### src/rtl/reg_bank_param_if.sv
// ---------------------------------------------------------------------------
// reg_bank_param_if
// Bundles the write port, the two read ports and the written-flags vector of
// reg_bank_param.
//   master : drives wr_en/wr_addr/wr_data and rd_en_x/rd_addr_x,
//            observes rd_data_x/rd_valid_x/written
//   slave  : the register bank side (the reverse directions)
// Parameters must match those of the reg_bank_param instance attached to it.
// ---------------------------------------------------------------------------
interface reg_bank_param_if #(
    parameter int DATA_W = 16,
    parameter int ADDR_W = 3
);
    localparam int DEPTH = 2 ** ADDR_W;

    logic              wr_en;
    logic [ADDR_W-1:0] wr_addr;
    logic [DATA_W-1:0] wr_data;

    logic              rd_en_a;
    logic [ADDR_W-1:0] rd_addr_a;
    logic [DATA_W-1:0] rd_data_a;
    logic              rd_valid_a;

    logic              rd_en_b;
    logic [ADDR_W-1:0] rd_addr_b;
    logic [DATA_W-1:0] rd_data_b;
    logic              rd_valid_b;

    logic [DEPTH-1:0]  written;

    modport master (
        output wr_en, wr_addr, wr_data,
        output rd_en_a, rd_addr_a, rd_en_b, rd_addr_b,
        input  rd_data_a, rd_valid_a, rd_data_b, rd_valid_b, written
    );

    modport slave (
        input  wr_en, wr_addr, wr_data,
        input  rd_en_a, rd_addr_a, rd_en_b, rd_addr_b,
        output rd_data_a, rd_valid_a, rd_data_b, rd_valid_b, written
    );
endinterface

### src/rtl/reg_bank_param.sv
// ---------------------------------------------------------------------------
// reg_bank_param
// Parameterised register bank: DEPTH = 2**ADDR_W registers of DATA_W bits,
// one write port and two independent registered read ports (A and B), plus a
// per-register "written since reset" flag vector.
//
// Ports:
//   clk    : clock, all state updates on rising edge
//   reset  : synchronous active-low reset
//   bus    : reg_bank_param_if.slave (write port, read ports A/B, written)
//
// Parameters:
//   DATA_W   : register / data width
//   ADDR_W   : address width
//   ZERO_REG : 1 -> register 0 reads as zero and ignores writes
//
// Build option:
//   REG_BANK_BYPASS_EN : when defined, a read and write to the same address in
//                        the same cycle returns the write data (write-first);
//                        otherwise the read returns the old value (read-first).
// ---------------------------------------------------------------------------
module reg_bank_param #(
    parameter int DATA_W   = 16,
    parameter int ADDR_W   = 3,
    parameter int ZERO_REG = 0
) (
    input  logic            clk,
    input  logic            reset,
    reg_bank_param_if.slave bus
);
    localparam int DEPTH = 2 ** ADDR_W;
    localparam int NPORT = 2;

    // Register storage and written flags
    logic [DATA_W-1:0] mem_q [DEPTH];
    logic [DATA_W-1:0] mem_d [DEPTH];
    logic [DEPTH-1:0]  written_q;
    logic [DEPTH-1:0]  written_d;

    // Effective write: a write to register 0 is dropped when it is hardwired
    logic wr_ok;
    assign wr_ok = bus.wr_en && !((ZERO_REG != 0) && (bus.wr_addr == '0));

    always_comb begin
        mem_d     = mem_q;
        written_d = written_q;
        if (wr_ok) begin
            mem_d[bus.wr_addr]     = bus.wr_data;
            written_d[bus.wr_addr] = 1'b1;
        end
    end

    always_ff @(posedge clk) begin
        if (!reset) begin
            for (int i = 0; i < DEPTH; i++) begin
                mem_q[i] <= '0;
            end
            written_q <= '0;
        end else begin
            mem_q     <= mem_d;
            written_q <= written_d;
        end
    end

    assign bus.written = written_q;

    // Read ports gathered into arrays so both ports share one description
    logic              rd_en      [NPORT];
    logic [ADDR_W-1:0] rd_addr    [NPORT];
    logic [DATA_W-1:0] rd_data_q  [NPORT];
    logic [DATA_W-1:0] rd_data_d  [NPORT];
    logic              rd_valid_q [NPORT];
    logic              rd_valid_d [NPORT];

    assign rd_en[0]   = bus.rd_en_a;
    assign rd_addr[0] = bus.rd_addr_a;
    assign rd_en[1]   = bus.rd_en_b;
    assign rd_addr[1] = bus.rd_addr_b;

    generate
        for (genvar gi = 0; gi < NPORT; gi++) begin : g_rd_port
            always_comb begin
                // Hold the previous data when idle; valid only on a request
                rd_data_d[gi]  = rd_data_q[gi];
                rd_valid_d[gi] = rd_en[gi];
                if (rd_en[gi]) begin
                    if ((ZERO_REG != 0) && (rd_addr[gi] == '0)) begin
                        rd_data_d[gi] = '0;
`ifdef REG_BANK_BYPASS_EN
                    end else if (wr_ok && (bus.wr_addr == rd_addr[gi])) begin
                        // Forward the data being written this cycle
                        rd_data_d[gi] = bus.wr_data;
`endif
                    end else begin
                        rd_data_d[gi] = mem_q[rd_addr[gi]];
                    end
                end
            end

            always_ff @(posedge clk) begin
                if (!reset) begin
                    rd_data_q[gi]  <= '0;
                    rd_valid_q[gi] <= 1'b0;
                end else begin
                    rd_data_q[gi]  <= rd_data_d[gi];
                    rd_valid_q[gi] <= rd_valid_d[gi];
                end
            end
        end
    endgenerate

    assign bus.rd_data_a  = rd_data_q[0];
    assign bus.rd_valid_a = rd_valid_q[0];
    assign bus.rd_data_b  = rd_data_q[1];
    assign bus.rd_valid_b = rd_valid_q[1];

endmodule

### src/flat_wrapper.sv
// flat-port wrapper written by rule: the top's interface ports become plain ports
module reg_bank_param_flat 
#(
    parameter int DATA_W   = 16,
    parameter int ADDR_W   = 3,
    parameter int ZERO_REG = 0
)
  (clk, reset, bus_wr_en, bus_wr_addr, bus_wr_data, bus_rd_en_a, bus_rd_addr_a, bus_rd_en_b, bus_rd_addr_b, bus_rd_data_a, bus_rd_valid_a, bus_rd_data_b, bus_rd_valid_b, bus_written);
  reg_bank_param_if #(.DATA_W(DATA_W), .ADDR_W(ADDR_W)) bus_i ();
  input  logic clk;
  input  logic reset;
  input wire logic [$bits(bus_i.wr_en)-1:0] bus_wr_en;
  input wire logic [$bits(bus_i.wr_addr)-1:0] bus_wr_addr;
  input wire logic [$bits(bus_i.wr_data)-1:0] bus_wr_data;
  input wire logic [$bits(bus_i.rd_en_a)-1:0] bus_rd_en_a;
  input wire logic [$bits(bus_i.rd_addr_a)-1:0] bus_rd_addr_a;
  input wire logic [$bits(bus_i.rd_en_b)-1:0] bus_rd_en_b;
  input wire logic [$bits(bus_i.rd_addr_b)-1:0] bus_rd_addr_b;
  output wire logic [$bits(bus_i.rd_data_a)-1:0] bus_rd_data_a;
  output wire logic [$bits(bus_i.rd_valid_a)-1:0] bus_rd_valid_a;
  output wire logic [$bits(bus_i.rd_data_b)-1:0] bus_rd_data_b;
  output wire logic [$bits(bus_i.rd_valid_b)-1:0] bus_rd_valid_b;
  output wire logic [$bits(bus_i.written)-1:0] bus_written;
  assign bus_i.wr_en = bus_wr_en;
  assign bus_i.wr_addr = bus_wr_addr;
  assign bus_i.wr_data = bus_wr_data;
  assign bus_i.rd_en_a = bus_rd_en_a;
  assign bus_i.rd_addr_a = bus_rd_addr_a;
  assign bus_i.rd_en_b = bus_rd_en_b;
  assign bus_i.rd_addr_b = bus_rd_addr_b;
  assign bus_rd_data_a = bus_i.rd_data_a;
  assign bus_rd_valid_a = bus_i.rd_valid_a;
  assign bus_rd_data_b = bus_i.rd_data_b;
  assign bus_rd_valid_b = bus_i.rd_valid_b;
  assign bus_written = bus_i.written;
  reg_bank_param #(.DATA_W(DATA_W), .ADDR_W(ADDR_W), .ZERO_REG(ZERO_REG)) u_core (.clk(clk), .reset(reset), .bus(bus_i));
endmodule
### config.mk
export PLATFORM = ihp-sg13g2
export DESIGN_NAME = reg_bank_param_flat
export DESIGN_NICKNAME = d
export VERILOG_FILES = /design/src/rtl/reg_bank_param_if.sv /design/src/rtl/reg_bank_param.sv /design/src/flat_wrapper.sv
export SDC_FILE = /design/constraint.sdc
export NUM_CORES = 1
export LEC_CHECK = 0
export BUFFER_PORTS_ARGS = -buffer_cell sg13g2_buf_2
export CORE_ASPECT_RATIO = 1.1
export CORE_UTILIZATION = 35
export CTS_CLUSTER_SIZE = 6
export DETAILED_ROUTE_END_ITERATION = 8
export GPL_ROUTABILITY_DRIVEN = 1
export SYNTH_ARGS = -nofsm -noshare
export SYNTH_HDL_FRONTEND = slang
export SYNTH_SLANG_ARGS = --single-unit
export TNS_END_PERCENT = 10
### constraint.sdc
create_clock -name clk -period 1.1 [get_ports clk]
set_input_delay 0.055 -clock clk [delete_from_list [all_inputs] [get_ports clk]]
set_output_delay 0.055 -clock clk [all_outputs]
set_load 0.02 [all_outputs]
# After elaboration in Yosys (flattened, before gate mapping)

Memories as Yosys holds them, arrays and structs flattened.
Index checks and enable logic that the tools add are counted.
Widths: inputs -> output; s select.

Bits in registers: 136
Latch bits: 0
Memory bits (writable): 34
Bits in read-only memories: 0
Input port bits: 30
Output and inout port bits: 42
Logic and storage cells: 46
Memories kept: 2

Memories:

| memory            | words | width | read ports | clocked after memory_dff | write ports | line                 | source |
|---|---|---|---|---|---|---|---|
| u_core.rd_data_q  | 2     | 16    | 2          | 0                        | 2           | reg_bank_param.sv:70 | `logic [DATA_W-1:0] rd_data_q [NPORT];` |
| u_core.rd_valid_q | 2     | 1     | 2          | 0                        | 2           | reg_bank_param.sv:72 | `logic rd_valid_q [NPORT];` |

$add $sub $neg: 0
Multipliers: 0
Divide/modulo/power cells: 0
$lt $le $gt $ge: 6
Eq/ne operators: 0
Shift operators: 0
Muxes and demuxes: 19
Bitwise logic cells: 8
Reduce and logical (&&, ||, !) cells: 2

Operators with widths:

| cell               | number |
|---|---|
| $mux 16            | 9 |
| $bwmux 128         | 1 |
| $bmux 16 s3        | 2 |
| $demux 16 s3       | 1 |
| $ge 4x4->1 const B | 3 |
| $not 3->4          | 3 |
| $or 8x8->8         | 1 |
| $mux 1             | 5 |
| $lt 3x4->1 const B | 1 |
| $lt 4x1->1 const B | 1 |
| $or 1x1->1         | 4 |
| $demux 1 s3        | 1 |
| $ge 3x1->1 const B | 1 |
| $logic_and 1x1->1  | 2 |

# Depth between registers and ports, before layout

Gate-level depths: netlist of run 1.

Word-level depth: 6
Gate-level depth with buffers: 7
Depth with buffers taken out: 4

# Worst setup path after synthesis of run 1

Ideal clock, no wire load.

Path kind: in2reg
From: input port bus_wr_en
To: register u_core.mem_q[38] in the netlist's numbering
Library setup time: 0.117 ns
Data arrival time: 0.752 ns
Data required time: 0.983 ns
Path slack: 0.231 ns
Stages: 7
Buffers on the path: 3
Cells stage by stage: nor2b_2 buf_8 and3_2 buf_8 buf_16 mux2_1 and2_1

RTL lines:

| what                 | line                 | source |
|---|---|---|
| from (decl)          | flat_wrapper.sv:12   | `input wire logic [$bits(bus_i.wr_en)-1:0] bus_wr_en;` |
| to (signal assigned) | reg_bank_param.sv:60 | `mem_q <= mem_d;` |
| to (decl)            | reg_bank_param.sv:35 | `logic [DATA_W-1:0] mem_q [DEPTH];` |

# Final worst setup path of run 1

From: input port bus_wr_addr[2]
To: register u_core.mem_q[20] in the netlist's numbering

Longest elaborated chain between the ends: 6
Elaborated cells between the ends (all ways): 7
Those cells by class: 2 x order compare; 3 x mux; 1 x bitwise; 1 x reduce/logical

Ends and longest elaborated chain:

| what                                                           | line                 | source |
|---|---|---|
| from (decl)                                                    | flat_wrapper.sv:13   | `input wire logic [$bits(bus_i.wr_addr)-1:0] bus_wr_addr;` |
| $not 3->4 (implied by the code) *                              | reg_bank_param.sv:48 | `mem_d[bus.wr_addr] = bus.wr_data;` |
| $ge 4x4->1 (implied by the code) or $lt 4x1->1 (tied branches) | reg_bank_param.sv:48 |  |
| $logic_and 1x1->1 (implied by the code)                        | reg_bank_param.sv:48 |  |
| $mux 16 (implied by the code)                                  | reg_bank_param.sv:48 |  |
| $demux 16 s3 *                                                 | reg_bank_param.sv:48 |  |
| $bwmux 128 *                                                   | reg_bank_param.sv:48 |  |

Mark *: on every way between the ends. The rest lies on a longest branch, timed or not.
A chain may end at the register's enable or synchronous reset.

==> results of run 1 <==
-- path summary, 6_finish.rpt --
| path | from | endpoint | slack, ps | depth (start not counted) |
|---|---|---|---|---|
| max | bus_wr_addr[2] | u_core.mem_q[20] | 60 | 7 |
| min | bus_wr_en | u_core.bus.written[4] | 10 | 4 |
| max reg2reg | u_core.mem_q[25] | u_core.rd_data_q[1][9] | 260 | 4 |
| min reg2reg | u_core.bus.written[1] | u_core.bus.written[1] | 280 | 2 |
-- layer usage --
metal   share of wire [%]  vias up
Metal5               0.26        -
Metal4               0.96        7
Metal3                 46       86
Metal2                 53     3209
Metal1                  -     3796
-- what timing repair did --
item / in CTS / in global routing
hold buffers: 14 / 2
gates resized for setup: 0 / 0
endpoints found under the hold margin: 30 / 2
-- through the flow --
step | cells | power [mW] | worst slack [ps]
after floorplan | 1075 | 9.67 | 231
after CTS | 1250 | 16.5 | 76.2
after detailed placement | 1177 | 10.0 | 42.1
after global placement | 1177 | 10.0 | 74.7
final | 1252 | 16.4 | 64.1
after global routing | 1252 | 16.9 | 8.60
-- worst max-delay path, delay by kind of cell --
kind          cells  cell delay (ps)
buf+inv           3              600
mux               1              170
simple gates      3              460
-- cells by family after synthesis --
| logic type | share of synthesized area, % |
|---|---|
| muxes | 20.4 |
| AOI/OAI and AO/OA | 10.3 |
| and+or+nand+nor | 14.5 |
| other | 0.0416 |
| buffers and inverters | 7.02 |
| DFF | 47.8 |
-- flip-flops by register name (all words and copies together), names as in the netlist --
name,cells
u_core.bus.written,8
u_core.mem_q,128
u_core.rd_valid_q,2
u_core.rd_data_q,32
-- power by group --
part | switching (mW) | internal, mW | total [mW]
Clock | 2.05 | 4.34 | 6.40
Sequential | 0.0809 | 8.61 | 8.69
Combinational | 0.693 | 0.641 | 1.33
Total | 2.83 | 13.6 | 16.4
-- cell usage in the layout, fill, tap and decap left out, types with 4 or more instances in the layout --
master / count
nand2_1: 4
dlygate4sd3_1: 16
buf_16: 17
nor2b_1: 7
dfrbpq_1: 170
a21oi_1: 35
buf_1: 68
mux2_2: 7
buf_2: 99
and2_1: 131
o21ai_1: 163
tiehi: 170
buf_8: 52
buf_4: 11
mux4_1: 32
nand2b_1: 130
mux2_1: 121
inv_1: 13
-- final cells by class --
type / instances / area (um^2)
fillers: 2914 / 27600
flip-flops and latches: 170 / 8330
multi-input cells: 636 / 7880
repair buffers: 214 / 2310
clock buffers: 49 / 1500
tie cells: 170 / 1230
clock inverters: 10 / 54.4
inverters: 3 / 16.3
==> summary.txt, run 1 <==
CTS
  – Post-CTS Setup Bufs: 0
  – Clock root cell: buf_8
  – H-tree level count: 5
  – Clock transition at path regs: roughly 30 ps
  – TritonCTS clock tree: built
  – Total CTS buffers: 49
  – Worst skew pair latency: between 300 and 400 ps
  – CTS max path bufs: 3
  – CTS sink count: 170

Hold path
  – Hold Crit Class: in2reg

STA
  – RSZ-0062 raised after global routing: false
  – Worst-Margin Slew: ~270 ps
  – Final critical-path share of the clock period: between 90 and 100%
  – Hold Fails Final Rpt: 0
  – Setup Skew: ~4.4 ps
  – Slew Viols, Final: 0
  – Slew margin rel.: 89.3%
  – Hold Slack: approximately 12 ps
  – Achievable Freq: between 900 and 1000 MHz
  – Setup TNS: 0 ps
  – Max-fanout violation count: 1
  – Setup Viol. Count Final: 0
  – Minimum clock period: just over 1000 ps

GRT
  – Initial antenna violation count: 0
  – Gr usage total: under 10%
  – Largest net degree at the start of global routing: 17
  – Metal3 global-route usage: between 10% and 20%
  – First-pass GRT wire length: 53.3 mm
  – Global route overflow: 0
  – Global Route Metal4 Usage: 0%
  – GRT Max-Usage Layer: Metal2
  – Metal2 Usage GRT: between 10% and 20%
  – Vias in the first global route: about 7500

Routing
  – Wl on Metal2: roughly 18 mm
  – Routed length on Metal3: roughly 16 mm
  – Final ANT Viol Nets: 0
  – # DRC: 0
  – Vias per cell: 5.67
  – Drt total wl: ~34 mm
  – WL Metal4: roughly 330 um
  – Via Count: approximately 7100
  – Wire per inst: roughly 27 um
  – Drt first pass iters: 4
  – DRT iter0 DRCs: 376

Floorplanning
  – DIE WIDTH: between 200 and 250 um
  – Starting Density: ~36%
  – Tap Cells: 0
  – Number of cell rows: 61
  – Core Box Area: 48900 um^2
  – Die area: 66700 um^2
  – Die Ht: between 200 and 300 um
  – Num ports: between 70 and 80

Pwr
  – Max VDD drop: 0.0145 V
  – Power per cell area: 770 nW/um^2
  – Lkg Pwr: 1860 nW

Layout
  – Ratio of cells with drive above 1 in the final layout: between 10% and 20%
  – Layout area overhead: 22.3%
  – Fin util: between 40% and 50%
  – Number of antenna diodes: 0
  – Cell area after layout: 21300 um^2
  – Total Nets Final: 1274

Synthesis
  – Most common flop cell mapped by yosys: dfrbpq_1
  – Seq/Total Area, Yosys: between 40% and 50%
  – Synth cell count leaders: dfrbpq_1 (170), o21ai_1 (163), and2_1 (131)
  – Top post-synthesis cells by area: dfrbpq_1 (48%), mux2_1 (13%), o21ai_1 (8.5%), mux4_1 (7.0%), and2_1 (6.8%)
  – Flop and latch count out of synthesis: 170
  – Synthesized area: 17400 um^2
  – Number of synthesis warnings: 1
  – Area leader, netlist: dfrbpq_1
  – Syn Area/Cell: 19.2 um^2
  – Leading cell type by number of instances after synthesis: dfrbpq_1
  – Mapped Cells: between 900 and 1000
  – Post-synth cell types: 21
  – Synth top area share: 47.8%

Placement
  – GPL Wtd Cong: 0.452
  – Placed Area: between 15000 and 20000 um^2
  – Hpwl dp: 26.0 mm
  – I/O Buffers: ~70

Critical path
  – Slowest cell on the critical path: dlygate4sd3_1
  – Endpoint class of the critical path: flip-flop
  – WP data required: around 1400 ps
  – Startpoint class of the critical path: input pin
  – Worst Path Arrival: between 1000 and 1500 ps
  – Setup CP Type: in2reg
  – Delay of the slowest critical-path stage: roughly 340 ps
  – CP Cell Sequence: dlygate4sd3_1 -> buf_2 -> nor2b_2 -> nor2b_1 -> buf_8 -> mux2_1 -> and2_1
  – Worst Path Max Fanout: 8

Status
  – Failing checks: fanout limit
  – Status: complete, but fails checks

Flow run
  – Max_cap viols: 0
Note: power is estimated with default switching activity, not from simulation.
==> run 2: changes to the inputs <==
--- a/config.mk
+++ b/config.mk
@@ -11,6 +11,7 @@
 export CTS_CLUSTER_SIZE = 6
 export DETAILED_ROUTE_END_ITERATION = 8
 export GPL_ROUTABILITY_DRIVEN = 1
+export GPL_TIMING_DRIVEN = 0
 export SYNTH_ARGS = -nofsm -noshare
 export SYNTH_HDL_FRONTEND = slang
 export SYNTH_SLANG_ARGS = --single-unit
==> constraint.sdc (replaced) <==
create_clock -name clk -period 1.06 [get_ports clk]
set_input_delay 0.053 -clock clk [delete_from_list [all_inputs] [get_ports clk]]
set_output_delay 0.053 -clock clk [all_outputs]
set_load 0.02 [all_outputs]
==> run 2 against run 1 <==
Effect of this change: the run ends with fanout limit, setup timing unresolved; cell area grew 0.46%; clock skew grew 4.0 ps; non-clock buffer count grew 10; critical endpoint is now u_core.rd_data_q[0][5]; core utilization grew 0.20 points; cell count grew 0.80%; critical path type unchanged; largest cell class unchanged; via count grew 10%; sequential power grew 3.7%.
==> summary.txt, run 2 (synthesis results as in run 1) <==
GRT
  – Vias in the first global route: 7848 (+4.3%)
  – Initial antenna violation count: 0 (unchanged)
  – Largest net degree at the start of global routing: 17 (unchanged)
  – Global route overflow: 0 (unchanged)
  – Gr usage total: 8.75% (+1.8 points)
  – First-pass GRT wire length: 63.4 mm (+19%)

Routing
  – Wire per inst: 35.0 um (+27%)
  – # DRC: 0 (unchanged)
  – Via Count: 7823 (+10%)
  – Final ANT Viol Nets: 0 (unchanged)
  – DRT iter0 DRCs: 677 (+80%)
  – Vias per cell: 6.20 (+9.3%)
  – Drt first pass iters: 5 (+1)
  – Drt total wl: 44.1 mm (+28%)

Layout
  – Total Nets Final: 1284 (+0.78%)
  – Number of antenna diodes: 0 (unchanged)
  – Max reg flops: 128 (unchanged)
  – Largest Register: u_core.mem_q
  – Final cell count without fillers: 1262 (+0.80%)
  – Ratio of cells with drive above 1 in the final layout: 13.9% (-1.2 points)
  – Most frequent cells in the layout: dfrbpq_1 (170), tiehi (170), o21ai_1 (163), and2_1 (131), nand2b_1 (130)
  – Layout area overhead: 22.8%

Pwr
  – Max VDD drop: 0.0120 V (-17%)
  – Power per cell area: 805 nW/um^2 (+4.6%)
  – Lkg Pwr: 1860 nW (-0.11%)

Critical path
  – FF-to-FF End: u_core.rd_data_q[1][2]
  – Endpoint class of the critical path: flip-flop
  – WP data required: 1300 ps (-50 ps)
  – Register-to-Register Path Depth: 4 (unchanged)
  – Worst R2R Setup Slack: 220 ps (-40 ps)
  – Startpoint class of the critical path: input pin
  – Worst Path Arrival: 1310 ps (+20 ps)
  – Worst Path Max Fanout: 8 (unchanged)
  – Reg-to-Reg Start: u_core.mem_q[2]
  – Setup CP Type: in2reg

STA
  – Max-fanout violation count: 1 (unchanged)
  – Final critical-path share of the clock period: 101%
  – Min setup slack post-route: -9.21 ps (-73.3 ps)
  – Slew margin rel.: 83.4% (-5.9 points)
  – Minimum clock period: ~1100 ps
  – RSZ-0062 raised after global routing: false
  – Worst-Margin Slew: 417 ps (+149 ps)
  – Setup Skew: 8.38 ps (+4.00 ps)
  – Setup Viol. Count Final: 1 (+1)
  – Achievable Freq: approximately 940 MHz
  – Hold Fails Final Rpt: 0 (unchanged)
  – Slew Viols, Final: 0 (unchanged)

Floorplanning
  – Core Box Area: 48900 um^2 (unchanged)
  – Die area: 66700 um^2 (unchanged)
  – Number of cell rows: 61 (unchanged)
  – Starting Density: 35.7% (unchanged)
  – Die Ht: 269 um (unchanged)
  – Tap Cells: 0 (unchanged)
  – Num ports: 72 (unchanged)
  – DIE WIDTH: 248 um (unchanged)

Hold path
  – Min-delay src: bus_wr_data[15]
  – Hold endpoint: u_core.mem_q[79]
  – Hold path cells: 3 (-1)
  – Hold Crit Class: in2reg

Flow run
  – Max_cap viols: 0 (unchanged)

Status
  – Failing checks: fanout limit, setup timing
  – Status: complete, but fails checks

CTS
  – TritonCTS clock tree: built
  – CTS max path bufs: 3 (unchanged)
  – CTS sink count: 170 (unchanged)
  – Clock transition at path regs: 30 ps (about the same)
  – Clock root cell: buf_8
  – Worst skew pair latency: 380 ps (about the same)
  – H-tree level count: 5 (unchanged)
  – Total CTS buffers: 49 (unchanged)

Placement
  – Pre-CTS worst setup slack: -351 ps (-393 ps)
  – GPL Wtd Cong: 0.462 (+2.3%)
  – I/O Buffers: 46 (-35%)
  – Hpwl dp: 33.8 mm (+30%)
  – Placed insts: 1183 (+0.51%)
[run 2: cell types whose count changed in the layout (fill, tap and decap cells not counted), sizes merged]
cell and delta:
buf +8, dlygate4sd3 +2
[run 2: worst max path at each step]
stage	from	endpoint	slack (ps)	cells past startpoint
5_1_grt	bus_rd_addr_b[2]	u_core.rd_data_q[1][10]	2	7
3_3_place_gp	bus_rd_addr_a[1]	u_core.rd_data_q[0][4]	-70	4
2_1_floorplan	bus_wr_en	u_core.mem_q[38]	190	7
6_report	bus_rd_addr_a[2]	u_core.rd_data_q[0][5]	-9	7
3_5_place_dp	bus_rd_addr_a[0]	u_core.rd_data_q[0][10]	-350	5
4_1_cts	bus_rd_addr_a[0]	u_core.rd_data_q[0][10]	60	5
[run 2: worst max-delay path, cell delays in order]
cell and delay [ps]:
buf_2 80, buf_1 260, buf_2 190, buf_1 280, o21ai_1 110, mux4_1 240
a21oi_1 100
[run 2: where the power goes]
group	switching, mW	internal [mW]
logic	0.839	0.673
registers	0.0828	8.93
clock network	2.21	4.51
[run 2: final cells by class]
| cell class | instances | area, um^2 |
|---|---|---|
| inverter | 3 | 16.3 |
| multi-input combinational | 636 | 7880 |
| sequential | 170 | 8330 |
| tie | 170 | 1230 |
| clock buffer | 49 | 1500 |
| timing repair buffer | 128 | 1200 |
| fill | 2907 | 27500 |
| buffer | 96 | 1210 |
| clock inverter | 10 | 54.4 |
[run 2: metrics by stage]
step                instance area [um^2]  power, mW  hold WS [ps]  utilization (%)  TNS (ps)
finish                             21400       17.2          52.1             43.8     -9.21
global route                       21400       17.7          39.7             43.8         0
CTS                                21400       17.3          34.3             43.7         0
detailed placement                 19500       10.5           279             39.9    -22610
global placement                   19100       10.4           276             39.0      -677
floorplan                          18700       10.0           202                -         0
[run 2: layer usage]
| metal | global-route usage, % | part of all wire (%) | wire length [um] | vias up |
|---|---|---|---|---|
| Metal1 | - | - | - | 3810 |
| Metal2 | 22.4 | 50 | 22000 | 3645 |
| Metal3 | 12.8 | 42 | 18400 | 362 |
| Metal4 | 0.831 | 8.7 | 3830 | 6 |
| Metal5 | 0 | 0.023 | 10 | - |
[run 2: what timing repair did]
item / in CTS / in global routing
hold buffers: 18 / 0
endpoints found under the hold margin: 87 / 0
setup buffers: 0 / 0
setup endpoints to repair: 0 / 46
resized for setup: 0 / 9
==> run 3: changes to the inputs <==
--- a/config.mk
+++ b/config.mk
@@ -11,7 +11,6 @@
 export CTS_CLUSTER_SIZE = 6
 export DETAILED_ROUTE_END_ITERATION = 8
 export GPL_ROUTABILITY_DRIVEN = 1
-export GPL_TIMING_DRIVEN = 0
 export SYNTH_ARGS = -nofsm -noshare
 export SYNTH_HDL_FRONTEND = slang
 export SYNTH_SLANG_ARGS = --single-unit
==> run 3 against run 2 <==
Effect of this change: highest routed layer is now Metal4; largest cell class unchanged; hold slack got worse by 34 ps; global-route usage is 1.9 points lower; largest power group unchanged; the run ends with fanout limit unresolved; critical endpoint is now u_core.mem_q[85]; first-iteration DRC count decreased by 37%; clock power decreased by 1%.
==> summary.txt, run 3 (synthesis results as in run 1) <==
CTS
  – Clock root cell: buf_8
  – CTS max path bufs: 3 (unchanged)
  – CTS sink count: 170 (unchanged)
  – Total CTS buffers: 49 (unchanged)
  – Clock transition at path regs: 30 ps (about the same)
  – H-tree level count: 5 (unchanged)
  – Worst skew pair latency: 370 ps (about the same)
  – Post-CTS Setup Bufs: 0 (unchanged)
  – TritonCTS clock tree: built

Critical path
  – Top Family by Delay on Critical Path: buffers and inverters
  – CP Cell Sequence: dlygate4sd3_1 -> buf_2 -> nor2_1 -> nand2b_1 -> buf_8 -> mux2_1 -> and2_1
  – Delay of the slowest critical-path stage: 370 ps (+90 ps)
  – Setup CP Type: in2reg
  – Worst Path Arrival: 1260 ps (-50 ps)
  – Worst Path Max Fanout: 8 (unchanged)
  – Buf+Inv Stages, Crit Path: 3 (-1)
  – Startpoint class of the critical path: input pin
  – Endpoint class of the critical path: flip-flop
  – WP data required: 1310 ps (about the same)
  – Slowest cell on the critical path: dlygate4sd3_1

Pwr
  – Lkg Pwr: 1860 nW (+0.11%)
  – Sequential power share: 52.9% (+0.6 points)
  – Int Power: 14.1 mW (about the same)
  – Clock power share: 38.8% (-0.2 points)
  – Sw Pwr: 2.91 mW (-7.3%)
  – Max VDD drop: 0.0236 V (+97%)
  – Comb pwr share: 8.2% (-0.6 points)
  – Power per cell area: 794 nW/um^2 (-1.4%)
  – Switching fraction of total power: 17.1% (-1.1 points)

Layout
  – Max reg flops: 128 (unchanged)
  – Final cell count without fillers: 1252 (-0.79%)
  – Most frequent cells in the layout: dfrbpq_1 (170), tiehi (170), o21ai_1 (163), and2_1 (131), nand2b_1 (130)
  – Largest Register: u_core.mem_q
  – Number of fill cells in the layout: 2888 (-0.65%)
  – Area of the multi-input gates: 7890 um^2 (about the same)
  – Cell area after layout: 21500 um^2 (+0.15%)
  – Register area: 8330 um^2 (unchanged)
  – Total Nets Final: 1274 (-0.78%)
  – Layout area overhead: 23.0%
  – Number of antenna diodes: 0 (unchanged)
  – Ratio of cells with drive above 1 in the final layout: 15.5% (+1.5 points)

Floorplanning
  – Num ports: 72 (unchanged)
  – Number of cell rows: 61 (unchanged)
  – DIE WIDTH: 248 um (unchanged)
  – Tap Cells: 0 (unchanged)
  – Die Ht: 269 um (unchanged)
  – Die area: 66700 um^2 (unchanged)
  – Core Box Area: 48900 um^2 (unchanged)
  – Starting Density: 35.7% (unchanged)

Routing
  – Wire per inst: 27.2 um (-22%)
  – Drt first pass iters: 4 (-1)
  – Vias per cell: 5.59 (-9.8%)
  – Final ANT Viol Nets: 0 (unchanged)
  – Drt total wl: 34.0 mm (-23%)
  – # DRC: 0 (unchanged)
  – DRT iter0 DRCs: 425 (-37%)
  – Via Count: 7002 (-10%)

GRT
  – Gr usage total: 6.87% (-1.9 points)
  – First-pass GRT wire length: 52.4 mm (-17%)
  – Global route overflow: 0 (unchanged)
  – Vias in the first global route: 7290 (-7.1%)
  – Initial antenna violation count: 0 (unchanged)
  – Largest net degree at the start of global routing: 17 (unchanged)

STA
  – Hold Slack: 18.2 ps (-33.9 ps)
  – Slew margin rel.: 91.6% (+8.2 points)
  – Achievable Freq: 990 MHz (+5.8%)
  – Final critical-path share of the clock period: 95.3% (-5.6 points)
  – Setup Viol. Count Final: 0 (-1)
  – Minimum clock period: 1010 ps (-59.1 ps)
  – Setup TNS: 0 ps (+9.21 ps)
  – Slew Viols, Final: 0 (unchanged)
  – Hold Fails Final Rpt: 0 (unchanged)
  – Worst-Margin Slew: 211 ps (-206 ps)
  – Setup Skew: 8.66 ps (+0.271 ps)
  – RSZ-0062 raised after global routing: true
  – Max-fanout violation count: 1 (unchanged)

Status
  – Failing checks: fanout limit
  – Status: complete, but fails checks

Placement
  – I/O Buffers: 71 (+54%)
  – Placed insts: 1176 (-0.59%)
  – Hpwl dp: 25.9 mm (-23%)
  – GPL Wtd Cong: 0.453 (-2.0%)
  – Placed Area: 19600 um^2 (+0.35%)

Hold path
  – Hold Crit Class: in2reg

Flow run
  – Max_cap viols: 0 (unchanged)
## run 3: changes by cell type in the layout (fill, tap and decap cells not counted), moves of 2 or more
cell | before | now
buf_1 | 90 | 65
nor2b_2 | 3 | 5
buf_2 | 87 | 98
buf_4 | 9 | 6
nor2b_1 | 7 | 5
buf_8 | 50 | 59
## run 3: power groups by stage
| stage | Clock [mW] | Sequential [mW] | Combinational [mW] |
|---|---|---|---|
| final | 6.62 | 9.01 | 1.40 |
| after CTS | 6.72 | 9.01 | 1.41 |
| after detailed placement | 0 | 9.09 | 1.36 |
| after floorplan | 0 | 9.11 | 0.918 |
| after global placement | 0 | 9.09 | 1.34 |
| after global routing | 7.02 | 9.03 | 1.55 |
## run 3: repair_timing
item	CTS	global route
hold buffers	17	0
endpoints found under the hold margin	58	0
endpoints found under the setup margin	0	18
resized for setup	0	4
## run 3: layer usage
layer	global-route usage [%]	routed length, um
Metal3	11.4	15900
Metal5	0	0
Metal2	16.6	17300
Metal4	0	784
## run 3: worst paths after layout
path | startpoint | end | slack, ps | depth (start not counted)
setup / recovery | bus_wr_addr[0] | u_core.mem_q[85] | 50 | 7
hold reg to reg | u_core.bus.written[4] | u_core.bus.written[4] | 290 | 2
setup reg to reg | u_core.mem_q[21] | u_core.rd_data_q[1][5] | 230 | 4
hold / removal | bus_wr_data[7] | u_core.mem_q[23] | 20 | 3
## run 3: through the flow
step	setup WS [ps]	total power [mW]	util, %
3_5_place_dp	-30.6	10.4	40.1
2_1_floorplan	193	10.0	-
3_3_place_gp	-19.5	10.4	40.1
5_1_grt	-4.30	17.6	43.9
4_1_cts	27.2	17.1	43.8
6_report	49.9	17.0	43.9
## run 3: cell type report
class,instances,share of cell area (%)
clock buffers,49,7.01
clock inverters,10,0.254
inverters,3,0.0761
multi-input cells,636,36.8
flip-flops and latches,170,38.8
tie cells,170,5.75
repair buffers,214,11.3
## run 3: worst register-to-register path: stages (launching register included)
cell	delay (ps)
dfrbpq_1	210
nand2b_1	90
o21ai_1	50
mux4_1	250
a21oi_1	100
